## config.mk

```make
export PLATFORM = ihp-sg13g2
export DESIGN_NAME = uart_tx_ctrl
export DESIGN_NICKNAME = d
export VERILOG_FILES = /design/src/rtl/uart_tx_ctrl.sv
export SDC_FILE = /design/constraint.sdc
export NUM_CORES = 1
export LEC_CHECK = 0
export BUFFER_PORTS_ARGS = -buffer_cell sg13g2_buf_2
export CAP_MARGIN = 10
export CELL_PAD_IN_SITES_DETAIL_PLACEMENT = 0
export CELL_PAD_IN_SITES_GLOBAL_PLACEMENT = 1
export CORE_AREA = 17 17 80 83
export CTS_CLUSTER_SIZE = 5
export DETAILED_ROUTE_END_ITERATION = 8
export DIE_AREA = 0 0 97 100
export PLACE_DENSITY_LB_ADDON = 0.3
export SETUP_SLACK_MARGIN = 0.05
export SYNTH_ARGS = -nofsm -noshare
export SYNTH_HDL_FRONTEND = slang
export SYNTH_SLANG_ARGS = --single-unit
```

## constraint.sdc

```tcl
create_clock -name CLK -period 1.22 [get_ports CLK]
set_input_delay 0.122 -clock CLK [delete_from_list [all_inputs] [get_ports CLK]]
set_output_delay 0.122 -clock CLK [all_outputs]
set_load 0.01 [all_outputs]
```

## src/rtl/uart_tx_ctrl.sv

```systemverilog
// UART transmit frame controller: accepts a byte, then sequences start, data
// (via the external serializer), optional parity and stop bits onto TX_OUT.
module uart_tx_ctrl #(
  parameter int unsigned DATA_WIDTH = 8
) (
  input  logic                  CLK,
  input  logic                  RST,
  input  logic [DATA_WIDTH-1:0] P_DATA,
  input  logic                  DATA_VALID,
  input  logic                  PAR_EN,
  input  logic                  PAR_TYP,
  input  logic                  ser_data,
  input  logic                  ser_done,
  output logic                  ser_en,
  output logic [DATA_WIDTH-1:0] ser_p_data,
  output logic                  TX_OUT,
  output logic                  Busy
);

  localparam int unsigned StateW = 3;

  typedef enum logic [StateW-1:0] {
    IDLE   = 3'd0,
    START  = 3'd1,
    DATA   = 3'd2,
    PARITY = 3'd3,
    STOP   = 3'd4
  } state_e;

  state_e                state_q, state_d;
  logic [DATA_WIDTH-1:0] word_q, word_d;
  logic                  par_en_q, par_en_d;
  logic                  par_typ_q, par_typ_d;
  logic                  tx_q, tx_d;
  logic                  busy_q, busy_d;
  logic                  par_bit;

  // Parity always comes from the latched word so mid-frame input changes are harmless.
  assign par_bit = (^word_q) ^ par_typ_q;

  always_ff @(posedge CLK or negedge RST) begin
    if (!RST) begin
      state_q   <= IDLE;
      word_q    <= '0;
      par_en_q  <= 1'b0;
      par_typ_q <= 1'b0;
      tx_q      <= 1'b1;
      busy_q    <= 1'b0;
    end else begin
      state_q   <= state_d;
      word_q    <= word_d;
      par_en_q  <= par_en_d;
      par_typ_q <= par_typ_d;
      tx_q      <= tx_d;
      busy_q    <= busy_d;
    end
  end

  always_comb begin
    state_d   = state_q;
    word_d    = word_q;
    par_en_d  = par_en_q;
    par_typ_d = par_typ_q;
    tx_d      = 1'b1;
    busy_d    = (state_q != IDLE);
    ser_en    = 1'b0;
    case (state_q)
      IDLE: begin
        if (DATA_VALID) begin
          word_d    = P_DATA;
          par_en_d  = PAR_EN;
          par_typ_d = PAR_TYP;
          state_d   = START;
        end
      end
      START: begin
        tx_d    = 1'b0;
        state_d = DATA;
      end
      DATA: begin
        ser_en = 1'b1;
        tx_d   = ser_data;
        // No local bit counter: the serializer flags its last bit.
        if (ser_done) begin
          state_d = par_en_q ? PARITY : STOP;
        end
      end
      PARITY: begin
        tx_d    = par_bit;
        state_d = STOP;
      end
      STOP: begin
        state_d = IDLE;
      end
      default: begin
        state_d = IDLE;
      end
    endcase
  end

  assign ser_p_data = word_q;
  assign TX_OUT     = tx_q;
  assign Busy       = busy_q;

endmodule

```

==> impl_results.md, run 1 <==
- RSZ-0062 raised after global routing: false
- Fin util: 40.1%
- Critical Path Source Type: flop
- Syn_area_per_cell: between 20 and 25 um2
- 1st-iter DRT viols: 38
- Die width: a little under 100 um
- # diodes: 0
- Fin crit share: roughly four fifths
- Fillers: roughly 250
- Max Buffers Root-to-Sink: 2
- Clock transition at path regs: about 0.050 ns
- Maximum vdd drop: between 4 and 5 mV
- CTS Buf Count: 5
- Final Hold Viols: 0
- Worst EP required: 1.27 ns
- DRT Pass-1 Iters: 4
- Pins over their fanout limit: 0
- Critical path class: flop to flop
- CTS tree: built
- Slowest CP cell: dfrbpq_1
- Maximum clock frequency: approximately 1.0 GHz
- Rel. slew slack: about nine tenths
- Metal2 Routed Length: about 1.1 mm
- Crit path capture type: flop
- Starting density of the core: between 30% and 40%
- GRT Overall Usage: roughly 3.4%
- DRC viols: 0
- Netlist cell types: 16
- Post-synthesis sequential area ratio: around three fifths
- Dpl cells: 82
- Finish-stage setup viols: 0
- Hpwl dp: 1.66 mm
- WL per Instance: roughly 23 um
- Slew Viols, Final: 0
- CP Launch Point: ser_p_data[1]$_DFFE_PN0P_
- Via density: 5.24
- Nets@finish: approximately 100
- Synth Cell Area: roughly 1200 um2
- Cell area power density: 1360 nW/um2
- Vias in the first global route: between 500 and 600
- Synth cell count leaders: dfrbpq_1, mux2_1, xnor2_1
- Max_cap viols: 0
- Num tapcells: 0
- Non-Filler Instances: a little under 90
- Post-Syn Nets: 70
- First-pass GRT wire length: between 3 and 4 mm
- Synth Instances: 55
- Die H: about 100 um
- Yosys warning count: 1
- RR Startpoint: ser_p_data[1]$_DFFE_PN0P_
- Tightest Pin Transition: 0.229 ns
- Worst path max stage delay: between 0.2 and 0.25 ns
- Die area: ~9700 um2
- CTS Sinks: 15
- Routability Congestion: 0.511
- Largest net degree at the start of global routing: 9
- # IOs: 26
- Setup bufs post-CTS: 0
- Most used DFF post-synth: dfrbpq_1
- Worst Min Path Start: PAR_EN
- CP cell instances: xnor2_1, xnor2_1, xnor2_1, mux2_1, nor3_2
- Crit path top cell by count: xnor2_1
- Register bit count reported by yosys: 15
- Static Leak: 147 nW
- WL Metal4: about 7 um
- Std cell rows: 16
- Max Clock Skew: 0.00470 ns
- Share of post-route cells with drive strength above 1: 36.4%
- DRT Wirelength: between 2 and 2.5 mm
- Routed Metal3 length: roughly 900 um
- Area leader, netlist: dfrbpq_1
- Outcome: completed
- Largest cells by area after synthesis: dfrbpq_1, mux2_1, xnor2_1, nor2_1, a21oi_1
- Worst-Skew Late Latency: about 0.18 ns
- CTS root buf: buf_2
- Post-cts resize count: 0
- Area share of the largest cell type after synthesis: approximately 60%
- Fin Hold WS: between 0.1 and 0.15 ns
- Final TNS setup: 0 ns
- Routed Antenna Nets: 0
- Count leader, synth: dfrbpq_1
- Hold WC Path Type: input pin to flop
- Area grow syn2layout: 23.2%
- Gr ovfl total: 0
- Worst Path Arrival: ~1.0 ns
- Initial antenna violation count: 0
- H-tree depth: 2
- Area of the core: 3770 um2
- Final min period: about 0.96 ns
- Post-CTS Hold Fix Bufs: 0
- Crit path max fanout: 3
- Port Buffers: 25
- Via count: 461
-- metal layers --
metal	part of all wire, %	GRT usage [%]	up-vias
Metal1	-	-	260
Metal2	55	9.11	197
Metal3	45	5.09	4
Metal4	0.34	0	0
Metal5	0	0	-
-- through the flow --
stage	total power [mW]	cell area, um2	setup slack, ns
6_report	2.06	1510	0.264
2_1_floorplan	1.67	1230	0.311
4_1_cts	2.08	1510	0.251
5_1_grt	2.20	1510	0.173
3_5_place_dp	1.90	1460	0.274
3_3_place_gp	1.90	1460	0.267
-- cells in the final DEF (no fill, tap or decap), drive strengths merged --
cell,netlist,layout
buf,1,33
dfrbpq,15,15
mux2,11,11
xnor2,7,7
inv,4,5
nor2,4,4
nor2b,3,3
a21oi,3,3
nor3,2,2
o21ai,1,1
and2,1,1
nand2,1,1
a22oi,1,1
nand3,1,1
-- power by group --
part / switching (mW) / internal (mW)
combinational: 0.298 / 0.466
sequential: 0.116 / 0.997
clock: 0.101 / 0.0832
total: 0.515 / 1.55
-- state kept, by name, indices dropped and copies added (netlist names) --
signal      count
ser_p_data      8
state_q         3
Busy            1
TX_OUT          1
par_en_q        1
par_typ_q       1
-- cells by family after synthesis --
| kind of cell | synth area share (%) |
|---|---|
| compound gates | 3.84 |
| simple gates | 8.72 |
| flops | 59.8 |
| xor+xnor | 8.27 |
| buf+inv | 2.95 |
| mux | 16.4 |
-- worst max-delay path, delay by kind of cell, from the launching register on --
family / cells / cell delay [ns]
xor gates and xnor gates: 3 / 0.35
DFF: 1 / 0.21
muxes: 1 / 0.19
and+or+nand+nor: 1 / 0.08
-- worst paths after layout --
check / endpoint / slack, ns / cells past startpoint
worst max-delay path: TX_OUT$_DFF_PN1_ / 0.26 / 5
worst min-delay path: par_en_q$_DFFE_PN0P_ / 0.13 / 2
worst max register to register: TX_OUT$_DFF_PN1_ / 0.26 / 5
worst min register to register: state_q[1]$_DFFE_PN0P_ / 0.31 / 1
max in group asynchronous: par_typ_q$_DFFE_PN0P_ / 0.73 / 2
min in group asynchronous: state_q[2]$_DFFE_PN0P_ / 0.19 / 1
-- layout make-up --
class                           count  area [um2]  area share, %
Clock buffer                        5        45.4           3.00
Timing Repair Buffer               28         249           16.4
Sequential cell                    15         735           48.6
Clock inverter                      1        5.44          0.360
Inverter                            4        21.8           1.44
Multi-Input combinational cell     35         457           30.2
Note: power is estimated with default switching activity, not from simulation.
==> run 2: changes to the inputs <==
==> constraint.sdc (replaced) <==
create_clock -name CLK -period 0.95 [get_ports CLK]
set_input_delay 0.095 -clock CLK [delete_from_list [all_inputs] [get_ports CLK]]
set_output_delay 0.095 -clock CLK [all_outputs]
set_load 0.01 [all_outputs]
==> run 2 against run 1 <==
Net effect:
- non-clock buffer count rose by 6
- maximum frequency rose by 7.4%
- clock skew rose by 0.0022 ns
- hold slack got worse by 0.040 ns
- die area did not move
- critical path type unchanged
- core utilization rose by 1.9 points
==> impl_results.md, run 2 (synthesis gave the netlist of run 1 again) <==
- Outcome: completed (unchanged)
- Worst EP required: 1.02 ns (was 1.27 ns)
- Final min period: 0.890 ns (was 0.956 ns)
- Die H: 100 um (unchanged)
- Routability Congestion: 0.495 (was 0.511)
- Finish-stage setup viols: 0 (unchanged)
- Starting density of the core: 32.5% (unchanged)
- Metal2 Routed Length: 1.29 mm (was 1.12 mm)
- CP cell instances: xnor2_1, xnor2_1, xnor2_1, mux2_1, nor3_2 (unchanged)
- Nets@finish: 110 (was 104)
- Vias in the first global route: 545 (was 533)
- CTS root buf: buf_2 (unchanged)
- Routed Antenna Nets: 0 (unchanged)
- Clock transition at path regs: 0.05 ns (about the same)
- Tightest Pin Transition: 0.118 ns (was 0.229 ns)
- Hold WC Path Type: input pin to flop (unchanged)
- Via density: 4.94 (was 5.24)
- Worst Path Arrival: 0.96 ns (was 1.01 ns)
- Critical path class: flop to flop (unchanged)
- Static Leak: 145 nW (was 147 nW)
- Slew Viols, Final: 0 (unchanged)
- Max_cap viols: 0 (unchanged)
- Via count: 474 (was 461)
- Slowest CP cell: dfrbpq_1 (unchanged)
- Worst-Skew Late Latency: 0.19 ns (was 0.18 ns)
- WL Metal4: 4 um (was 7 um)
- Fin crit share: 93.7% (was 78.4%)
- WL per Instance: 22.9 um (was 23.2 um)
- CTS tree: built (unchanged)
- Maximum vdd drop: 4.37 mV (was 4.27 mV)
- Routed Metal3 length: 906 um (was 919 um)
- Rel. slew slack: 95.3% (was 90.8%)
- Commonest non-fill, non-tap cell in the layout: buf_2 (unchanged)
- Max Clock Skew: 0.00690 ns (was 0.00470 ns)
- H-tree depth: 2 (unchanged)
- Crit path capture type: flop (unchanged)
- Final TNS setup: 0 ns (unchanged)
- DRT Pass-1 Iters: 4 (unchanged)
- Port Buffers: 25 (unchanged)
- First-pass GRT wire length: 3.52 mm (was 3.27 mm)
- Die area: 9700 um2 (unchanged)
- Crit path top cell by count: xnor2_1 (unchanged)
- CP Launch Point: par_typ_q$_DFFE_PN0P_ (was ser_p_data[1]$_DFFE_PN0P_)
- 1st-iter DRT viols: 25 (was 38)
- DRT Wirelength: 2.20 mm (was 2.05 mm)
- DRC viols: 0 (unchanged)
- # diodes: 0 (unchanged)
- # IOs: 26 (unchanged)
- Critical Path Source Type: flop (unchanged)
- Area grow syn2layout: 29.1% (was 23.2%)
- Hpwl dp: 1.76 mm (was 1.66 mm)
- Largest net degree at the start of global routing: 9 (unchanged)
- Gr ovfl total: 0 (unchanged)
- CTS Sinks: 15 (unchanged)
- Final Hold Viols: 0 (unchanged)
- Worst Min Path Start: ser_done (was PAR_EN)
- Num tapcells: 0 (unchanged)
- Worst path max stage delay: 0.20 ns (was 0.21 ns)
- Fin util: 42.0% (was 40.1%)
- Die width: 97 um (unchanged)
- CTS Buf Count: 5 (unchanged)
- Share of post-route cells with drive strength above 1: 38.5% (was 36.4%)
- Pins over their fanout limit: 0 (unchanged)
- Most frequent cells in the layout: buf_2, dfrbpq_1, mux2_1 (unchanged)
- GRT Overall Usage: 3.64% (was 3.40%)
- Std cell rows: 16 (unchanged)
- RR Startpoint: par_typ_q$_DFFE_PN0P_ (was ser_p_data[1]$_DFFE_PN0P_)
- R2R Setup Slk: 0.06 ns (was 0.26 ns)
- Initial antenna violation count: 0 (unchanged)
- RSZ-0062 raised after global routing: true (was false)
- Maximum clock frequency: 1.12 GHz (was 1.05 GHz)
- Post-CTS Hold Fix Bufs: 0 (unchanged)
- Max Buffers Root-to-Sink: 2 (unchanged)
- Cell area power density: 1740 nW/um2 (was 1360 nW/um2)
- Largest register FFs: 8 (unchanged)
- Crit path max fanout: 2 (was 3)
- Area of the core: 3770 um2 (unchanged)
run 2: changes by cell type in the layout (fill, tap and decap cells not counted), sizes merged:
cell,previous run,this run
buf,33,41
run 2: path summary, 6_finish.rpt:
check | cells after the start | end
setup / recovery | 5 | TX_OUT$_DFF_PN1_
hold / removal | 3 | state_q[0]$_DFFE_PN0P_
setup reg to reg | 5 | TX_OUT$_DFF_PN1_
hold reg to reg | 1 | par_en_q$_DFFE_PN0P_
max in group asynchronous | 2 | ser_p_data[4]$_DFFE_PN0P_
min in group asynchronous | 1 | state_q[0]$_DFFE_PN0P_
run 2: what timing repair did:
item / CTS / global route
endpoints found under the setup margin: 1 / 9
pin swaps: 3 / 2
hold endpoints to repair: 0 / 0
resized for setup: 1 / 1
setup buffers: 2 / 0
run 2: layer usage:
layer | vias up | share of wire, % | GRT usage (%)
Metal5 | - | 0 | 0
Metal4 | 0 | 0.18 | 0
Metal3 | 2 | 41 | 5.05
Metal2 | 197 | 59 | 10.3
Metal1 | 275 | - | -
run 2: power breakdown:
| part | switching [mW] | internal [mW] | total, mW |
|---|---|---|---|
| registers | 0.117 | 1.29 | 1.41 |
| logic | 0.428 | 0.648 | 1.08 |
| clock network | 0.150 | 0.131 | 0.280 |
run 2: area by class of cell:
type / count / area (um2)
multi-input cells: 35 / 457
fillers: 234 / 2190
repair buffers: 34 / 301
inverters: 4 / 21.8
flip-flops and latches: 15 / 740
clock inverters: 1 / 5.44
clock buffers: 7 / 59.9
run 2: critical path, delay by kind of cell, from the launching register on:
family        cells  cell delay [ns]
mux               1             0.18
simple gates      1             0.06
xor+xnor          3             0.33
flops             1             0.20
run 2: stage by stage:
stage	hold slack (ns)	instance area [um2]	cells	setup slack, ns	total power [mW]
3_5_place_dp	0.288	1500	86	0.0359	2.49
2_1_floorplan	0.192	1230	55	0.0530	2.15
3_3_place_gp	0.285	1500	86	0.0393	2.48
6_report	0.0926	1590	96	0.0597	2.76
5_1_grt	0.0645	1590	96	0.00645	2.95
4_1_cts	0.0855	1580	96	0.0576	2.79
==> run 3: changes to the inputs <==
--- a/config.mk
+++ b/config.mk
@@ -5,6 +5,7 @@
 export SDC_FILE = /design/constraint.sdc
 export NUM_CORES = 1
 export LEC_CHECK = 0
+export ABC_AREA = 1
 export BUFFER_PORTS_ARGS = -buffer_cell sg13g2_buf_2
 export CAP_MARGIN = 10
 export CELL_PAD_IN_SITES_DETAIL_PLACEMENT = 0
==> run 3 against run 2 <==
Net effect:
- non-clock buffer count shrank 5
- worst setup slack improved by 0.058 ns
- critical path depth down 1
- combinational power hardly changed
==> impl_results.md, run 3 <==
- Cell area power density: 1700 nW/um2 (was 1740 nW/um2)
- Worst-Skew Late Latency: 0.18 ns (was 0.19 ns)
- Largest net degree at the start of global routing: 9 (unchanged)
- Post-Syn Nets: 90 (was 70)
- Die H: 100 um (unchanged)
- First-pass GRT wire length: 3.69 mm (was 3.52 mm)
- Port Buffers: 25 (unchanged)
- Worst Path Arrival: 0.90 ns (was 0.96 ns)
- Max Clock Skew: 0.00371 ns (was 0.00690 ns)
- Fin crit share: 87.6% (was 93.7%)
- WL per Instance: 21.4 um (was 22.9 um)
- Slowest CP cell: dfrbpq_1 (unchanged)
- Most frequent cells in the layout: buf_2, dfrbpq_1, inv_1 (was buf_2, dfrbpq_1, mux2_1)
- Post-synthesis sequential area ratio: 56.0% (was 59.8%)
- Max Buffers Root-to-Sink: 2 (unchanged)
- Commonest non-fill, non-tap cell in the layout: buf_2 (unchanged)
- Static Leak: 138 nW (was 145 nW)
- Fin Hold WS: 0.0854 ns (was 0.0926 ns)
- RSZ-0062 raised after global routing: true (unchanged)
- Critical Path Source Type: flop (unchanged)
- Routability Congestion: 0.488 (was 0.495)
- Largest cells by area after synthesis: dfrbpq_1, mux2_2, nor2_1, nand2_1, a21oi_1 (was dfrbpq_1, mux2_1, xnor2_1, nor2_1, a21oi_1)
- Finish-stage setup viols: 0 (unchanged)
- Pre-CTS setup slack: 0.0888 ns (was 0.0359 ns)
- Outcome: completed (unchanged)
- CTS Buf Count: 5 (unchanged)
- GRT Overall Usage: 3.88% (was 3.64%)
- DRT Wirelength: 2.34 mm (was 2.20 mm)
- Synth cell count leaders: dfrbpq_1, inv_1, nor2_1 (was dfrbpq_1, mux2_1, xnor2_1)
- Syn_area_per_cell: 17.5 um2 (was 22.3 um2)
- Clock transition at path regs: 0.05 ns (about the same)
- Final TNS setup: 0 ns (unchanged)
- Nets@finish: 125 (was 110)
- CP cell instances: nor3_2, nand2_2, buf_2, mux2_2 (was xnor2_1, xnor2_1, xnor2_1, mux2_1, nor3_2)
- Gr ovfl total: 0 (unchanged)
- DRC viols: 0 (unchanged)
- Final Hold Viols: 0 (unchanged)
- CTS root buf: buf_2 (unchanged)
- # IOs: 26 (unchanged)
- H-tree depth: 2 (unchanged)
- Max_cap viols: 0 (unchanged)
- Critical path class: flop to flop (unchanged)
- Hold WC Path Type: input pin to flop (unchanged)
- Area leader, netlist: dfrbpq_1 (unchanged)
- Maximum clock frequency: 1.20 GHz (was 1.12 GHz)
- Pins over their fanout limit: 0 (unchanged)
- Vias in the first global route: 613 (was 545)
- Crit path capture type: flop (unchanged)
- CTS tree: built (unchanged)
- Synth Cell Area: 1310 um2 (was 1230 um2)
- Area grow syn2layout: 24.5% (was 29.1%)
- Die area: 9700 um2 (unchanged)
- Maximum vdd drop: 8.57 mV (was 4.37 mV)
- Num tapcells: 0 (unchanged)
- Final worst setup slack: 0.118 ns (was 0.0597 ns)
- Hpwl dp: 1.82 mm (was 1.76 mm)
- Share of post-route cells with drive strength above 1: 48.6% (was 38.5%)
- DRT Pass-1 Iters: 4 (unchanged)
- Via density: 5.15 (was 4.94)
- Synth Instances: 75 (was 55)
- Register bit count reported by yosys: 15 (unchanged)
- Count leader, synth: dfrbpq_1 (unchanged)
- Area of the core: 3770 um2 (unchanged)
- Routed Antenna Nets: 0 (unchanged)
- Worst EP required: 1.02 ns (about the same)
- # diodes: 0 (unchanged)
- Fillers: 256 (was 234)
- Yosys warning count: 1 (unchanged)
- Netlist cell types: 19 (was 16)
- Overall Power: 2.77 mW (was 2.76 mW)
- CTS Sinks: 15 (unchanged)
- Most used DFF post-synth: dfrbpq_1 (unchanged)
- Std cell rows: 16 (unchanged)
- Worst path max stage delay: 0.21 ns (was 0.20 ns)
- Crit path max fanout: 8 (was 2)
- 1st-iter DRT viols: 12 (was 25)
- Final min period: 0.832 ns (was 0.890 ns)
- Tightest Pin Transition: 0.153 ns (was 0.118 ns)
- Area share of the largest cell type after synthesis: 56.0% (was 59.8%)
- Die width: 97 um (unchanged)
- Slew Viols, Final: 0 (unchanged)
- Largest register FFs: 8 (unchanged)
- Rel. slew slack: 93.9% (was 95.3%)
- Starting density of the core: 34.8% (was 32.5%)
- Initial antenna violation count: 0 (unchanged)
- Via count: 561 (was 474)
[run 3: changes by cell type after synthesis, moves of 2 or more]
cell	change
nand3_1	+2
nor2_1	+6
mux2_1	-8
nor2b_1	-3
xnor2_1	-5
mux2_2	+3
a21oi_1	+4
nand2_1	+8
xor2_1	+2
inv_1	+7
[run 3: area by class of cell]
type                            count  area (um2)  share of cell area, %
Multi-Input combinational cell     47         508                   31.1
Timing Repair Buffer               29         261                   16.0
Clock inverter                      1        5.44                  0.333
Clock buffer                        5        45.4                   2.78
Sequential cell                    15         742                   45.4
Inverter                           12        70.8                   4.33
[run 3: path summary, 6_finish.rpt]
check                                       startpoint                     to  slack [ns]  cells past startpoint
max in group asynchronous                          RST  par_typ_q$_DFFE_PN0P_        0.58                      2
worst min-delay path                            PAR_EN   par_en_q$_DFFE_PN0P_        0.09                      3
worst max register to register  state_q[2]$_DFFE_PN0P_  par_typ_q$_DFFE_PN0P_        0.12                      4
worst min register to register    par_en_q$_DFFE_PN0P_   par_en_q$_DFFE_PN0P_        0.29                      2
worst max-delay path            state_q[2]$_DFFE_PN0P_  par_typ_q$_DFFE_PN0P_        0.12                      4
min in group asynchronous                          RST         Busy$_DFF_PN0_        0.16                      1
[run 3: timing repair]
| item | CTS | global route |
|---|---|---|
| setup endpoints to repair | 0 | 11 |
| setup buffers | 0 | 1 |
| hold buffers | 0 | 0 |
| gates resized for setup | 0 | 14 |
[run 3: worst max-delay path: cells and delay by family, from the launching register on]
kind,cells,cell delay (ns)
simple gates,2,0.22
flops,1,0.21
mux,1,0.16
buf+inv,1,0.13
[run 3: cells by family after synthesis]
family	synth area share, %
buffers and inverters	6.92
DFF	56.0
AOI/OAI and AO/OA	6.22
muxes	8.85
and+or+nand+nor	17.6
xor gates and xnor gates	4.43
[run 3: stage by stage]
stage          cells  utilization [%]  instance area, um2
2_1_floorplan     75                -                1310
3_3_place_gp     102             40.8                1540
3_5_place_dp     102             40.8                1540
4_1_cts          108             42.1                1590
5_1_grt          109             43.3                1630
6_report         109             43.3                1630
[run 3: where the power goes]
| part | switching [mW] | internal [mW] |
|---|---|---|
| Combinational | 0.563 | 0.538 |
| Sequential | 0.134 | 1.29 |
| Clock | 0.145 | 0.107 |
| Total | 0.841 | 1.93 |
[run 3: metal layers]
layer / vias up / part of all wire [%] / GRT usage, % / routed length (um)
Metal4: 0 / 0.34 / 0 / 8
Metal1: 318 / - / - / -
Metal2: 239 / 59 / 10.4 / 1380
Metal5: - / 0 / 0 / 0
Metal3: 4 / 40 / 5.81 / 946
